===== src/rtl/axi_lite_slave_interface.sv =====
// AXI4-Lite slave endpoint that turns AXI transactions into one-cycle register strobes for user logic.
// Independent write and read FSMs, base subtraction, range check with SLVERR, and a read-response timeout.
module axi_lite_slave_interface #(
    parameter int                              C_S_AXI_ADDR_WIDTH = 32,
    parameter int                              C_S_AXI_DATA_WIDTH = 32,
    parameter logic [C_S_AXI_ADDR_WIDTH-1:0]   C_S_AXI_BASE       = '0,
    parameter logic [C_S_AXI_ADDR_WIDTH-1:0]   C_S_AXI_ADDR_RANGE = C_S_AXI_ADDR_WIDTH'(32'h0000_1000),
    parameter int                              C_RD_TIMEOUT       = 255
) (
    input  logic                                ACLK,
    input  logic                                ARESETN,
    input  logic [C_S_AXI_ADDR_WIDTH-1:0]       S_AXI_AWADDR,
    input  logic [2:0]                          S_AXI_AWPROT,
    input  logic                                S_AXI_AWVALID,
    output logic                                S_AXI_AWREADY,
    input  logic [C_S_AXI_DATA_WIDTH-1:0]       S_AXI_WDATA,
    input  logic [C_S_AXI_DATA_WIDTH/8-1:0]     S_AXI_WSTRB,
    input  logic                                S_AXI_WVALID,
    output logic                                S_AXI_WREADY,
    output logic [1:0]                          S_AXI_BRESP,
    output logic                                S_AXI_BVALID,
    input  logic                                S_AXI_BREADY,
    input  logic [C_S_AXI_ADDR_WIDTH-1:0]       S_AXI_ARADDR,
    input  logic [2:0]                          S_AXI_ARPROT,
    input  logic                                S_AXI_ARVALID,
    output logic                                S_AXI_ARREADY,
    output logic [C_S_AXI_DATA_WIDTH-1:0]       S_AXI_RDATA,
    output logic [1:0]                          S_AXI_RRESP,
    output logic                                S_AXI_RVALID,
    input  logic                                S_AXI_RREADY,
    output logic                                wr_en,
    output logic [C_S_AXI_ADDR_WIDTH-1:0]       wr_addr,
    output logic [C_S_AXI_DATA_WIDTH-1:0]       wr_data,
    output logic [C_S_AXI_DATA_WIDTH/8-1:0]     wr_strb,
    output logic                                rd_en,
    output logic [C_S_AXI_ADDR_WIDTH-1:0]       rd_addr,
    input  logic [C_S_AXI_DATA_WIDTH-1:0]       rd_data,
    input  logic                                rd_valid
);

    localparam int AW = C_S_AXI_ADDR_WIDTH;
    localparam int DW = C_S_AXI_DATA_WIDTH;
    localparam int SW = C_S_AXI_DATA_WIDTH / 8;
    localparam int CW = (C_RD_TIMEOUT < 2) ? 1 : $clog2(C_RD_TIMEOUT + 1);
    localparam logic [1:0] RESP_OKAY   = 2'b00;
    localparam logic [1:0] RESP_SLVERR = 2'b10;

    typedef enum logic [1:0] {W_IDLE = 2'd0, W_EXEC = 2'd1, W_RESP = 2'd2} w_state_t;
    typedef enum logic [1:0] {R_IDLE = 2'd0, R_REQ = 2'd1, R_WAIT = 2'd2, R_RESP = 2'd3} r_state_t;

    w_state_t          w_state_r;
    r_state_t          r_state_r;
    logic              awready_r, wready_r, bvalid_r, arready_r, rvalid_r;
    logic [1:0]        bresp_r, rresp_r;
    logic              aw_held_r, w_held_r;
    logic [AW-1:0]     aw_off_r;
    logic [DW-1:0]     wdata_r, rdata_r;
    logic [SW-1:0]     wstrb_r;
    logic              wr_en_r, rd_en_r;
    logic [AW-1:0]     wr_addr_r, rd_addr_r;
    logic [DW-1:0]     wr_data_r;
    logic [SW-1:0]     wr_strb_r;
    logic [CW-1:0]     rd_cnt_r;

    logic              aw_hs_s, w_hs_s, ar_hs_s, aw_got_s, w_got_s, rd_timeout_s;
    logic [AW-1:0]     aw_off_s, ar_off_s, waddr_sel_s;
    logic [DW-1:0]     wdata_sel_s;
    logic [SW-1:0]     wstrb_sel_s;
    logic              unused_s;

    // Protection bits carry no meaning for this register bus.
    assign unused_s = ^{S_AXI_AWPROT, S_AXI_ARPROT};

    // Offsets wrap modulo 2^AW, so addresses below the base land far out of range.
    assign aw_off_s     = S_AXI_AWADDR - C_S_AXI_BASE;
    assign ar_off_s     = S_AXI_ARADDR - C_S_AXI_BASE;
    assign aw_hs_s      = S_AXI_AWVALID & awready_r;
    assign w_hs_s       = S_AXI_WVALID & wready_r;
    assign ar_hs_s      = S_AXI_ARVALID & arready_r;
    assign aw_got_s     = aw_held_r | aw_hs_s;
    assign w_got_s      = w_held_r | w_hs_s;
    assign waddr_sel_s  = aw_held_r ? aw_off_r : aw_off_s;
    assign wdata_sel_s  = w_held_r ? wdata_r : S_AXI_WDATA;
    assign wstrb_sel_s  = w_held_r ? wstrb_r : S_AXI_WSTRB;
    assign rd_timeout_s = (rd_cnt_r == CW'(C_RD_TIMEOUT - 1));

    // Write FSM: collect AW and W in either order, strobe user write once, return B response.
    always_ff @(posedge ACLK or negedge ARESETN) begin
        if (!ARESETN) begin
            w_state_r <= W_IDLE;
            awready_r <= 1'b1;
            wready_r  <= 1'b1;
            bvalid_r  <= 1'b0;
            bresp_r   <= RESP_OKAY;
            aw_held_r <= 1'b0;
            w_held_r  <= 1'b0;
            aw_off_r  <= '0;
            wdata_r   <= '0;
            wstrb_r   <= '0;
            wr_en_r   <= 1'b0;
            wr_addr_r <= '0;
            wr_data_r <= '0;
            wr_strb_r <= '0;
        end else begin
            case (w_state_r)
                W_IDLE: begin
                    if (aw_got_s && w_got_s) begin
                        w_state_r <= W_EXEC;
                        wr_en_r   <= (waddr_sel_s < C_S_AXI_ADDR_RANGE);
                        wr_addr_r <= waddr_sel_s;
                        wr_data_r <= wdata_sel_s;
                        wr_strb_r <= wstrb_sel_s;
                        awready_r <= 1'b0;
                        wready_r  <= 1'b0;
                        aw_held_r <= 1'b0;
                        w_held_r  <= 1'b0;
                    end else begin
                        if (aw_hs_s) begin
                            aw_held_r <= 1'b1;
                            aw_off_r  <= aw_off_s;
                        end
                        if (w_hs_s) begin
                            w_held_r <= 1'b1;
                            wdata_r  <= S_AXI_WDATA;
                            wstrb_r  <= S_AXI_WSTRB;
                        end
                        awready_r <= ~aw_got_s;
                        wready_r  <= ~w_got_s;
                    end
                end
                W_EXEC: begin
                    wr_en_r   <= 1'b0;
                    bvalid_r  <= 1'b1;
                    bresp_r   <= wr_en_r ? RESP_OKAY : RESP_SLVERR;
                    w_state_r <= W_RESP;
                end
                W_RESP: begin
                    if (S_AXI_BREADY) begin
                        bvalid_r  <= 1'b0;
                        bresp_r   <= RESP_OKAY;
                        awready_r <= 1'b1;
                        wready_r  <= 1'b1;
                        w_state_r <= W_IDLE;
                    end
                end
                default: begin
                    w_state_r <= W_IDLE;
                    wr_en_r   <= 1'b0;
                    bvalid_r  <= 1'b0;
                    awready_r <= 1'b1;
                    wready_r  <= 1'b1;
                end
            endcase
        end
    end

    // Read FSM: strobe user read, wait for rd_valid or timeout, hold R response until RREADY.
    always_ff @(posedge ACLK or negedge ARESETN) begin
        if (!ARESETN) begin
            r_state_r <= R_IDLE;
            arready_r <= 1'b1;
            rvalid_r  <= 1'b0;
            rresp_r   <= RESP_OKAY;
            rdata_r   <= '0;
            rd_en_r   <= 1'b0;
            rd_addr_r <= '0;
            rd_cnt_r  <= '0;
        end else begin
            case (r_state_r)
                R_IDLE: begin
                    if (ar_hs_s) begin
                        arready_r <= 1'b0;
                        rd_addr_r <= ar_off_s;
                        rd_en_r   <= (ar_off_s < C_S_AXI_ADDR_RANGE);
                        rd_cnt_r  <= '0;
                        r_state_r <= R_REQ;
                    end
                end
                R_REQ, R_WAIT: begin
                    rd_en_r <= 1'b0;
                    // rd_en_r is still high during R_REQ exactly when the offset was in range.
                    if ((r_state_r == R_REQ) && !rd_en_r) begin
                        rvalid_r  <= 1'b1;
                        rresp_r   <= RESP_SLVERR;
                        rdata_r   <= '0;
                        r_state_r <= R_RESP;
                    end else if (rd_valid) begin
                        rvalid_r  <= 1'b1;
                        rresp_r   <= RESP_OKAY;
                        rdata_r   <= rd_data;
                        r_state_r <= R_RESP;
                    end else if (rd_timeout_s) begin
                        rvalid_r  <= 1'b1;
                        rresp_r   <= RESP_SLVERR;
                        rdata_r   <= '0;
                        r_state_r <= R_RESP;
                    end else begin
                        rd_cnt_r  <= rd_cnt_r + CW'(1);
                        r_state_r <= R_WAIT;
                    end
                end
                R_RESP: begin
                    if (S_AXI_RREADY) begin
                        rvalid_r  <= 1'b0;
                        arready_r <= 1'b1;
                        r_state_r <= R_IDLE;
                    end
                end
                default: begin
                    r_state_r <= R_IDLE;
                    rd_en_r   <= 1'b0;
                    rvalid_r  <= 1'b0;
                    arready_r <= 1'b1;
                end
            endcase
        end
    end

    assign S_AXI_AWREADY = awready_r;
    assign S_AXI_WREADY  = wready_r;
    assign S_AXI_BVALID  = bvalid_r;
    assign S_AXI_BRESP   = bresp_r;
    assign S_AXI_ARREADY = arready_r;
    assign S_AXI_RVALID  = rvalid_r;
    assign S_AXI_RRESP   = rresp_r;
    assign S_AXI_RDATA   = rdata_r;
    assign wr_en         = wr_en_r;
    assign wr_addr       = wr_addr_r;
    assign wr_data       = wr_data_r;
    assign wr_strb       = wr_strb_r;
    assign rd_en         = rd_en_r;
    assign rd_addr       = rd_addr_r;

endmodule


===== config.mk =====
export PLATFORM = asap7
export DESIGN_NAME = axi_lite_slave_interface
export DESIGN_NICKNAME = d
export VERILOG_FILES = /design/src/rtl/axi_lite_slave_interface.sv
export SDC_FILE = /design/constraint.sdc
export NUM_CORES = 1
export LEC_CHECK = 0
export BUFFER_PORTS_ARGS = -buffer_cell BUFx4_ASAP7_75t_R
export CAP_MARGIN = 0
export CORE_UTILIZATION = 25
export CORNER = TC
export DETAILED_ROUTE_END_ITERATION = 10
export PLACE_DENSITY = 0.42
export SYNTH_ARGS = -nofsm -noshare
export SYNTH_HDL_FRONTEND = slang
export SYNTH_SLANG_ARGS = --single-unit

===== constraint.sdc =====
# times in ps, capacitances in fF
create_clock -name ACLK -period 570 [get_ports ACLK]
set_input_delay 0 -clock ACLK [delete_from_list [all_inputs] [get_ports ACLK]]
set_output_delay 0 -clock ACLK [all_outputs]
set_load 5 [all_outputs]

* Yosys cells after proc, flatten, opt, wreduce, memory -nomap -nowiden
Cells that the tools add are included.
** Word-level totals
- Flip-flop bits (word level) :: 225
- Input port bits :: 146
- Output and inout bits :: 143
- Word-level logic and storage cells :: 128
** Cells by class
- Add/sub/neg operators :: 1
- Magnitude comparators :: 2
- Eq/ne operators :: 14
- Mux-type cells :: 48
- Bitwise operators :: 11
- Reduce and logical (&&, ||, !) cells :: 30
** Operators by type and width (number)
- 32-bit two-way mux :: 5
- 32-bit by 13-bit less-than comparator with 1-bit output (second input constant) :: 2
- 8-bit two-way mux :: 4
- 2-bit AND reduction :: 12
- 1-bit two-way mux :: 19
- 2-bit two-way mux :: 8
- 8-bit one-hot mux with 2 select lines :: 1
- 2-bit inequality test (second input constant) :: 7
- 2-bit one-hot mux with 3 select lines :: 2
- 3-bit AND reduction :: 4
- 2-bit nonzero test :: 6
- 1-bit one-hot mux with 3 select lines :: 3
- 8-bit by 1-bit adder with 8-bit output (second input constant) :: 1
- 8-bit == test (second input constant) :: 1
- 1-bit one-hot mux with 2 select lines :: 4
- 2-bit == test (second input constant) :: 3
- 1-bit NOT :: 6
- 5-bit AND reduction :: 1
- 2-bit by 1-bit == test with 1-bit output (second input constant) :: 2
- 2-bit zero test :: 2
- 4-bit two-way mux :: 1
- 4-bit inequality test (second input constant) :: 1
- 2-bit one-hot mux with 2 select lines :: 1
- 1-bit AND :: 3
- 5 further kinds :: 7

* Logic depth before layout (Yosys ltp)
Gate-level depths: netlist (run 1).
- Word-level depth :: 5
- Gate-level depth with buffers :: 8
- Mapped depth without buffers :: 6

* Worst setup path before layout (run 1)
Ideal clock, no wire load.
- Path kind :: reg-to-reg
- Start point :: register rd_cnt_r[2]
- End point :: register r_state_r[0]
- Library setup time :: 18.5 ps
- Arrival time :: 277.3 ps
- Required time :: 551.5 ps
- Setup slack :: 274.2 ps
- Stages on the path, launching flop included :: 8
- Buffers on the path :: 2
- Period minus slack after synthesis :: 295.8 ps
- Cell sequence :: DFFASRHQNx1 -> OR4x1 -> OR5x1 -> OA211x2 -> BUFx6f -> BUFx12f -> OA211x2 -> INVx2
** Between the ends
- Word-level cells in the longest chain between the ends :: 5
** Ends and longest elaborated chain
- start, declared :: RTL line 63 : logic [CW-1:0] rd_cnt_r;
- start signal, assigned :: RTL line 198 : rd_cnt_r <= rd_cnt_r + CW'(1);
- 8-bit == test :: RTL line 85 : assign rd_timeout_s = (rd_cnt_r == CW'(C_RD_TIMEOUT - 1));
- 1-bit two-way mux :: RTL line 192 : end else if (rd_timeout_s) begin
- 1-bit two-way mux :: RTL line 187 : end else if (rd_valid) begin
- 1-bit two-way mux :: RTL line 182 : if ((r_state_r == R_REQ) && !rd_en_r) begin
- 2-bit one-hot mux with 3 select lines :: RTL line 169 : case (r_state_r)
- end signal, assigned :: RTL line 186 : r_state_r <= R_RESP;
- end signal, assigned :: RTL line 191 : r_state_r <= R_RESP;
- end signal, assigned :: RTL line 196 : r_state_r <= R_RESP;
- end, declared :: RTL line 52 : r_state_t r_state_r;
Every way passes these cells.
A chain may end at the register's enable or synchronous reset.

* Worst setup path in the final report (run 1)
- Start point :: register aw_held_r
- End point :: register wdata_r[30]
** Between the ends
- Word-level cells in the longest chain between the ends :: 4
** Ends and longest elaborated chain
- start, declared :: RTL line 55 : logic aw_held_r, w_held_r;
- start signal, assigned :: RTL line 95 : aw_held_r <= 1'b0;
- start signal, assigned :: RTL line 115 : aw_held_r <= 1'b0;
- start signal, assigned :: RTL line 119 : aw_held_r <= 1'b1;
- 1-bit bitwise OR :: RTL line 80 : assign aw_got_s = aw_held_r | aw_hs_s;
- 1-bit logical AND :: RTL line 107 : if (aw_got_s && w_got_s) begin
- 1-bit NOT (no source line)
- 3-bit AND reduction (no source line)
- end signal, assigned :: RTL line 98 : wdata_r <= '0;
- end signal, assigned :: RTL line 124 : wdata_r <= S_AXI_WDATA;
- end, declared :: RTL line 57 : logic [DW-1:0] wdata_r, rdata_r;
Every way passes these cells.

==> results of run 1 <==
[cells by family (layout without fill, tap and decap cells)]
group / after synthesis / count (layout) / share of synthesized area [%]
buffers and inverters: 233 / 1032 / 8.292
XOR/XNOR: 2 / 2 / 0.2119
AO/OA/AOI/OAI: 307 / 307 / 21.66
flip-flops: 223 / 223 / 55.84
other: 2 / 225 / 0.05779
AND/OR/NAND/NOR: 232 / 232 / 13.94
[final cells by class]
type	count	area, um^2	share of cell area (%)
Inverter	165	7.246	3.056
Timing Repair Buffer	845	70.48	29.73
Multi-Input combinational cell	541	54.21	22.86
Sequential cell	223	84.53	35.66
Clock buffer	20	5.365	2.263
Clock inverter	2	0.1604	0.06765
Tap cell	180	5.249	2.214
Tie cell	225	9.842	4.151
[cell usage in the layout, fill, tap and decap left out, types with 3 or more instances in the layout]
cell type    instances
TIEHIx1            223
BUFx2              553
OA21x2               9
BUFx3                5
NOR2x1             108
DFFASRHQNx1        223
OR4x1               10
AND3x1               7
NAND2x1             72
AND4x1               9
OR5x1                3
BUFx4              279
OR3x1               10
AO32x1              33
AND5x1               6
BUFx6f               6
AO21x1             114
BUFx10               5
BUFx16f             12
OA211x2             68
OAI21x1              4
BUFx8                5
AOI21x1             72
INVx1              163
AO221x1              3
[metrics by stage]
step	cell area [um^2]	hold slack, ps	cells
after floorplan	161.1	-26.67	1222
after global placement	191.1	14.84	1625
after detailed placement	191.1	14.33	1625
after CTS	220.8	-55.74	1977
after global routing	237.1	1.803	2201
final	237.1	5.520	2201
[state kept, by name, summed over array words and instances, names as in the netlist, 2 cells and up]
register     cells
wstrb_r          4
wdata_r         32
r_state_r        2
wr_addr         32
w_state_r        2
S_AXI_RDATA     32
wr_data         32
rd_addr         32
rd_cnt_r         8
wr_strb          4
aw_off_r        32
[cells in the mapped netlist (all sizes together) (6+ instances only)]
| cell type | number | area share [%] |
|---|---|---|
| NAND2 | 72 | 4.2 |
| AOI21 | 72 | 5.5 |
| BUF | 68 | 3.5 |
| DFFASRHQN | 223 | 56 |
| AND4 | 9 | 0.61 |
| AND5 | 6 | 0.46 |
| AO21 | 114 | 6.6 |
| AND3 | 7 | 0.40 |
| OA21 | 9 | 0.61 |
| NOR2 | 110 | 6.4 |
| OR4 | 10 | 0.67 |
| OA211 | 68 | 5.2 |
| OR3 | 10 | 0.58 |
| AO32 | 33 | 2.5 |
| INV | 165 | 4.8 |
[final timing paths]
kind,from,endpoint,slack [ps]
max reg2reg,aw_held_r,wdata_r[30],125
max,aw_held_r,wdata_r[30],125
min reg2reg,wr_addr[28],wr_addr[28],57
min,S_AXI_BREADY,w_state_r[1],6
max in group asynchronous,ARESETN,aw_off_r[28],471
min in group asynchronous,ARESETN,S_AXI_RDATA[3],17
[per-layer routing]
layer	vias up	track usage, %
M5	0	1.678
M2	7392	16.72
M3	661	13.07
M4	151	2.312
M7	-	0
M6	0	0
M1	5110	-
[worst max-delay path, cell delays in order, from the launching register on]
cell and delay, ps:
DFFASRHQNx1 121, INVx1 59, AO21x1 41, NOR2x2 60, BUFx10 58, NOR2x1 20
AO21x1 25, BUFx2 19
[power by group through the flow]
stage | Combinational, W | Clock, W | Sequential, W
2_1_floorplan | 0.000985 | 0 | 0.000938
3_3_place_gp | 0.00131 | 0 | 0.000971
3_5_place_dp | 0.00132 | 0 | 0.000971
4_1_cts | 0.00149 | 0.000379 | 0.000962
5_1_grt | 0.00161 | 0.000394 | 0.000977
6_report | 0.00153 | 0.000368 | 0.000960
[what timing repair did]
item                      CTS  global route
hold endpoints to repair  295           206
hold buffers              330           224
setup buffers               0             0
==> flow_summary.toml, run 1 <==
[clocking]
htreeDepth = 1
cts_tree = "done"
clk_latency_ps = 83
cts_buffers = 15
path_clk_slew_ps = 16
clock-sinks = 223
cts-root-buf = "BUFx8"
cts_buffer_depth = 3

[placed_design]
port_buffers = 280
pre_cts_ws_ps = 155.9
finalWeightedCongestion = 0.5440
dp_hpwl_mm = 2.651

[power]
power.density_nw_per_um2 = 12070
swShare_pct = 39.35
peakVddDrop_mv = 3.976
leakagePower_nw = 170.5
power_frac_seq_pct = 33.6
p_switching_w = 0.001126
combPwrFrac_pct = 53.6
clockPowerShare_pct = 12.9
internal-power_w = 0.001735
power_w = 0.002861

[synth]
avgSynthCellArea_um2 = 0.1515
synth_warnings = 1
synth-async-reset-ratio_pct = 100.0
ys_types = 33
yosys_most_used_dff = "DFFASRHQNx1"
synthCells = 999
ys_seq_area_share_pct = 55.84
synth-seq-cells = 223
syn_area_um2 = 151.4

[worst_setup_path]
worstSetupEndpointType = "flip-flop"
path_class = "reg -> reg"
crit_fanout = 46
crit_required_ps = 643
critPathArrivalTime_ps = 518
start_kind = "flip-flop"
rr_worst_depth = 7

[detailed_routing]
routed_wl_mm = 4.292
drc = 0
wl_per_cell_um = 1.950
ant_nets = 0
drt-m2-wl_mm = 1.765
wl_m4_um = 377
highest_layer = "M5"
first_pass_iters = 4
initialDrtViolationCount = 308
via_count = 13314
wl_m3_mm = 1.993
drt-vias-per-instance = 6.049

[timing]
slew_headroom_pct = 26.71
worst_clock_skew_ps = 7.284
rsz0062_at_grt = "no"
fin_crit_sh_pct = 78.03
finalSetupTns_ps = 0
max_freq_mhz = 2248
fin_crit_ps = 444.7
setup_viol = 0
drv_slew = 0
hold_violations = 0
layout_setup_ws_ps = 125.3
tightest_slew_ps = 234.5

[floorplan]
initial_core_util_pct = 25.36
die_y_um = 26.61
die_x_um = 26.61
io_pins = 289
fp-row-count = 90
coreArea_um2 = 597.1
dieArea_um2 = 707.9

[finish]
drive_above_1_share_pct = 47.25
final_nets = 2162
final_core_util_pct = 39.71
fillCellCount = 2999
area_growth_pct = 56.61
insertedDiodeCount = 0

[min_path]
holdPathStages = 6
hold_path_class = "in -> reg"

[global_routing]
grt_pass1_wl_mm = 6.336
grt_pass1_vias = 11536
grt_max_degree = 81
grt_usage_pct = 6.875
grt-ovfl-total = 0

[outcome]
status = "complete, no violations"

[job]
maxCapViolCount = 0
(Power assumes the default switching activity.)
==> run 2, diff against run 1 <==
Clock period 570 ps to 415 ps, I/O delays scaled along.
==> run 2 against run 1 <==
Combinational power increased by 39%. Sequential power increased by 37%. Setup slack got worse by 58 ps. Global-route usage about the same. Sequential share of layout area decreased by 0.22 points. Critical endpoint is now S_AXI_RDATA[5]. Flip-flop and latch count unchanged. Fmax increased by 28%. Clock power increased by 44%. Clock-buffer cell count increased by 5. First-iteration DRC count decreased by 14%.
==> flow_summary.toml, run 2 (same netlist as run 1, synthesis figures left out) <==
[outcome]
status = "complete, no violations"

[min_path]
min_to = "w_state_r[1]"
holdPathStages = 6
hold_start = "S_AXI_BREADY"
hold_path_class = "in -> reg"

[floorplan]
initial_core_util_pct = 25.36
coreArea_um2 = 597.1
dieArea_um2 = 707.9
io_pins = 289
die_y_um = 26.61
die_x_um = 26.61
fp-row-count = 90

[finish]
most-common-layout-cells = "558 x BUFx2, 279 x BUFx4, 223 x DFFASRHQNx1, 223 x TIEHIx1, 163 x INVx1"
final_core_util_pct = 39.95
fillCellCount = 3031
insertedDiodeCount = 0
layout_commonest_cell = "BUFx2"
fin_area_um2 = 238.5
final_nets = 2173
area_growth_pct = 57.57
drive_above_1_share_pct = 47.62

[clocking]
cts_buffers = 15
cts_buffer_depth = 3
cts-root-buf = "BUFx8"
path_clk_slew_ps = 16
htreeDepth = 1
clk_latency_ps = 84
cts_tree = "done"
clock-sinks = 223

[placed_design]
finalWeightedCongestion = 0.5444
pre_cts_ws_ps = 69.90
dp_hpwl_mm = 2.724
placed_cell_area_um2 = 191.9
port_buffers = 280

[timing]
rsz0062_at_grt = "no"
drv_slew = 0
layout_setup_ws_ps = 67.12
slew_headroom_pct = 32.75
hold_violations = 0
tightest_slew_ps = 215.2
fin_crit_ps = 347.9
setup_viol = 0
finalSetupTns_ps = 0
max_freq_mhz = 2875
worst_clock_skew_ps = 7.435
fin_crit_sh_pct = 83.83

[job]
maxCapViolCount = 0

[detailed_routing]
routed_wl_mm = 4.356
first_pass_iters = 4
wl_m4_um = 378
initialDrtViolationCount = 264
ant_nets = 0
drc = 0
via_count = 13338
wl_m3_mm = 2.040
wl_per_cell_um = 1.967
drt-vias-per-instance = 6.022
drt-m2-wl_mm = 1.769

[worst_setup_path]
path_class = "reg -> reg"
cpMaxStageDelayCell = "DFFASRHQNx1"
crit_fanout = 38
crit_required_ps = 492
regToRegStartpoint = "r_state_r[0]"
path_delay_family = "buffers and inverters"
worstSetupEndpointType = "flip-flop"
max_stage_delay_ps = 85
start_kind = "flip-flop"
rr_worst_depth = 6
critPathArrivalTime_ps = 424
cp_cell_sequence = "INVx1 -> OR3x1 -> OA211x2 -> BUFx3 -> AO32x1 -> BUFx2"
worst-path-buf-inv = 3
reg2reg_to = "S_AXI_RDATA[5]"
r2r_slack_ps = 67

[power]
power_frac_seq_pct = 33.2
power.density_nw_per_um2 = 16610
clockPowerShare_pct = 13.4
p_switching_w = 0.001548
internal-power_w = 0.002414
swShare_pct = 39.06
leakagePower_nw = 172.7
peakVddDrop_mv = 3.524
combPwrFrac_pct = 53.4

[global_routing]
grt_pass1_vias = 11898
grt_pass1_wl_mm = 6.347
grt-ovfl-total = 0
grt_max_degree = 74
grt_usage_pct = 6.905
-- run 2: area by class of cell --
cell class | instances | area [um^2] | share of cell area, %
Tie cell | 225 | 9.842 | 4.126
Clock buffer | 25 | 5.992 | 2.512
Tap cell | 180 | 5.249 | 2.200
Multi-Input combinational cell | 541 | 54.21 | 22.72
Inverter | 165 | 7.246 | 3.038
Timing Repair Buffer | 856 | 71.47 | 29.96
Sequential cell | 223 | 84.53 | 35.44
-- run 2: metal layers --
layer	global-route usage, %	up-vias	part of all wire [%]
M7	0	-	0
M6	0	0	0
M5	1.854	0	3.8
M4	2.389	158	8.7
M3	13.36	621	47
M2	16.30	7424	41
M1	-	5135	-
-- run 2: timing repair --
action | CTS | global route
setup buffers | 0 | 0
hold buffers | 333 | 223
endpoints found under the hold margin | 349 | 210
-- run 2: power by group through the flow --
stage	clock [W]	combinational, W	sequential [W]
floorplan	0	0.00135	0.00129
global placement	0	0.00182	0.00133
detailed placement	0	0.00182	0.00133
CTS	0.000545	0.00205	0.00132
global route	0.000565	0.00223	0.00134
finish	0.000531	0.00212	0.00132
-- run 2: how the worst max path moves through the flow --
stage	start	to	slack, ps	depth (start not counted)
6_report	r_state_r[0]	S_AXI_RDATA[5]	67	6
5_1_grt	r_state_r[0]	S_AXI_RDATA[4]	54	6
4_1_cts	w_state_r[0]	wr_addr[3]	66	6
3_5_place_dp	w_state_r[0]	wr_addr[10]	70	6
3_3_place_gp	r_state_r[0]	rd_cnt_r[1]	81	6
2_1_floorplan	rd_cnt_r[2]	r_state_r[0]	119	7
-- run 2: stage by stage --
| step | power (W) | hold slack (ps) | instances |
|---|---|---|---|
| floorplan | 0.002640 | -26.67 | 1222 |
| global placement | 0.003146 | 9.626 | 1634 |
| detailed placement | 0.003153 | 9.862 | 1634 |
| CTS | 0.003914 | -56.04 | 1992 |
| global route | 0.004127 | 2.388 | 2215 |
| finish | 0.003962 | 5.025 | 2215 |
-- run 2: tightest hold or removal path: cells and delay by family --
| kind | cells | cell delay (ps) |
|---|---|---|
| AND/OR/NAND/NOR | 1 | 18 |
| buffers and inverters | 4 | 71 |
| AO/OA/AOI/OAI | 1 | 12 |
==> run 3, diff against run 2 <==
Clock period 415 ps to 350 ps, I/O delays scaled along.
==> run 3 against run 2 <==
Wire length is 0.21% higher. Global-route usage is 0.10 points higher. Sequential share of layout area shrank 0.063 points. Die area unchanged. Clock skew down 0.10 ps. Final cell count up 0.14%. Via count is 0.21% higher. Fmax grew 4.8%. Register-to-register slack got worse by 49 ps. Clock-buffer cell count fell by 4. Critical path depth did not move. Largest power group unchanged.
==> flow_summary.toml, run 3 (same netlist as run 1, synthesis figures left out) <==
[detailed_routing]
routed_wl_mm = 4.365
drc = 0
drt-vias-per-instance = 6.026
ant_nets = 0
first_pass_iters = 4
wl_per_cell_um = 1.968
via_count = 13366
initialDrtViolationCount = 233

[timing]
fin_crit_ps = 332.1
slew_headroom_pct = 32.00
fin_crit_sh_pct = 94.89
rsz0062_at_grt = "no"
setup_viol = 0
finalSetupTns_ps = 0
tightest_slew_ps = 217.6
max_freq_mhz = 3011
worst_clock_skew_ps = 7.331
drv_slew = 0
hold_violations = 0
layout_setup_ws_ps = 17.90

[global_routing]
grt_pass1_vias = 12049
grt_max_degree = 74
grt_usage_pct = 7.008
grt-ovfl-total = 0
grt_pass1_wl_mm = 6.458

[placed_design]
finalWeightedCongestion = 0.5475
dp_hpwl_mm = 2.762
placed_cell_area_um2 = 193.2
pre_cts_ws_ps = 40.69
port_buffers = 280

[clocking]
cts_buffer_depth = 3
cts-root-buf = "BUFx8"
cts_buffers = 15
path_clk_slew_ps = 15
postCtsSetupBuffers = 0
cts_tree = "done"
clk_latency_ps = 83
clock-sinks = 223
htreeDepth = 1

[worst_setup_path]
worst-path-buf-inv = 2
worstSetupEndpointType = "flip-flop"
critPathArrivalTime_ps = 407
max_stage_delay_ps = 76
cpMaxStageDelayCell = "DFFASRHQNx1"
crit_fanout = 35
crit_required_ps = 425
path_delay_family = "simple AND/OR/NAND/NOR gates"
start_kind = "flip-flop"
path_class = "reg -> reg"
cp_cell_sequence = "OR4x1 -> OR5x1 -> OA211x2 -> BUFx6f -> AO32x1 -> BUFx2"
r2r_slack_ps = 18

[finish]
insertedDiodeCount = 0
layout_commonest_cell = "BUFx2"
most-common-layout-cells = "552 x BUFx2, 279 x BUFx4, 223 x DFFASRHQNx1, 223 x TIEHIx1, 163 x INVx1"
fin_area_um2 = 239.0
multi_input_area_um2 = 54.21
drive_above_1_share_pct = 47.69
area_growth_pct = 57.85
final_nets = 2177
fillCellCount = 3003
area.sequential_um2 = 84.53

[floorplan]
initial_core_util_pct = 25.36
die_x_um = 26.61
dieArea_um2 = 707.9
fp-row-count = 90
die_y_um = 26.61
coreArea_um2 = 597.1
io_pins = 289

[job]
maxCapViolCount = 0

[min_path]
hold_path_class = "in -> reg"

[power]
power.density_nw_per_um2 = 19620
leakagePower_nw = 173.8
peakVddDrop_mv = 4.195

[outcome]
status = "complete, no violations"
[run 3: final timing paths]
| check | start | endpoint | depth (start not counted) |
|---|---|---|---|
| min in group asynchronous | ARESETN | aw_off_r[14] | 6 |
| worst min register to register | S_AXI_RVALID | S_AXI_RVALID | 1 |
| worst max register to register | rd_cnt_r[2] | S_AXI_RDATA[15] | 6 |
| worst min-delay path | S_AXI_BREADY | w_state_r[1] | 6 |
| worst max-delay path | rd_cnt_r[2] | S_AXI_RDATA[15] | 6 |
| max in group asynchronous | ARESETN | S_AXI_WREADY | 6 |
[run 3: repair_timing]
action | 4_1_cts | 5_1_grt
hold buffers | 335 | 216
endpoints found under the setup margin | 0 | 0
endpoints found under the hold margin | 367 | 210
[run 3: stage by stage]
step	std cells	power, W	hold slack [ps]	util (%)
4_1_cts	2002	0.004631	-56.24	37.39
3_3_place_gp	1643	0.003759	13.30	32.36
6_report	2218	0.004689	4.389	40.02
3_5_place_dp	1643	0.003768	12.75	32.36
2_1_floorplan	1222	0.003131	-26.67	-
5_1_grt	2218	0.004883	1.088	40.02
[run 3: area by class of cell]
cell class / instances / area share (%)
multi-input cells: 541 / 22.68
clock inverters: 3 / 0.09152
repair buffers: 860 / 30.31
inverters: 165 / 3.032
clock buffers: 21 / 2.196
flip-flops and latches: 223 / 35.38
well taps: 180 / 2.196
tie cells: 225 / 4.118
[run 3: layer usage]
layer	wire (um)	GRT usage [%]	vias to the layer above
M1	-	-	5142
M2	1822	16.99	7435
M3	2023	13.39	632
M4	355	2.236	157
M5	164	1.808	0
M6	0	0	0
M7	0	0	-
[run 3: worst min-delay path, cell delays in order]
cell     delay (ps)
BUFx2            13
BUFx2            16
BUFx4            21
BUFx2            20
OR3x1            18
OAI21x1          12
[run 3: report_power, final]
part	leakage [nW]	internal (W)	switching, W
combinational	126	0.00124	0.00130
clock	8.25	0.000314	0.000277
sequential	39.3	0.00129	0.000265
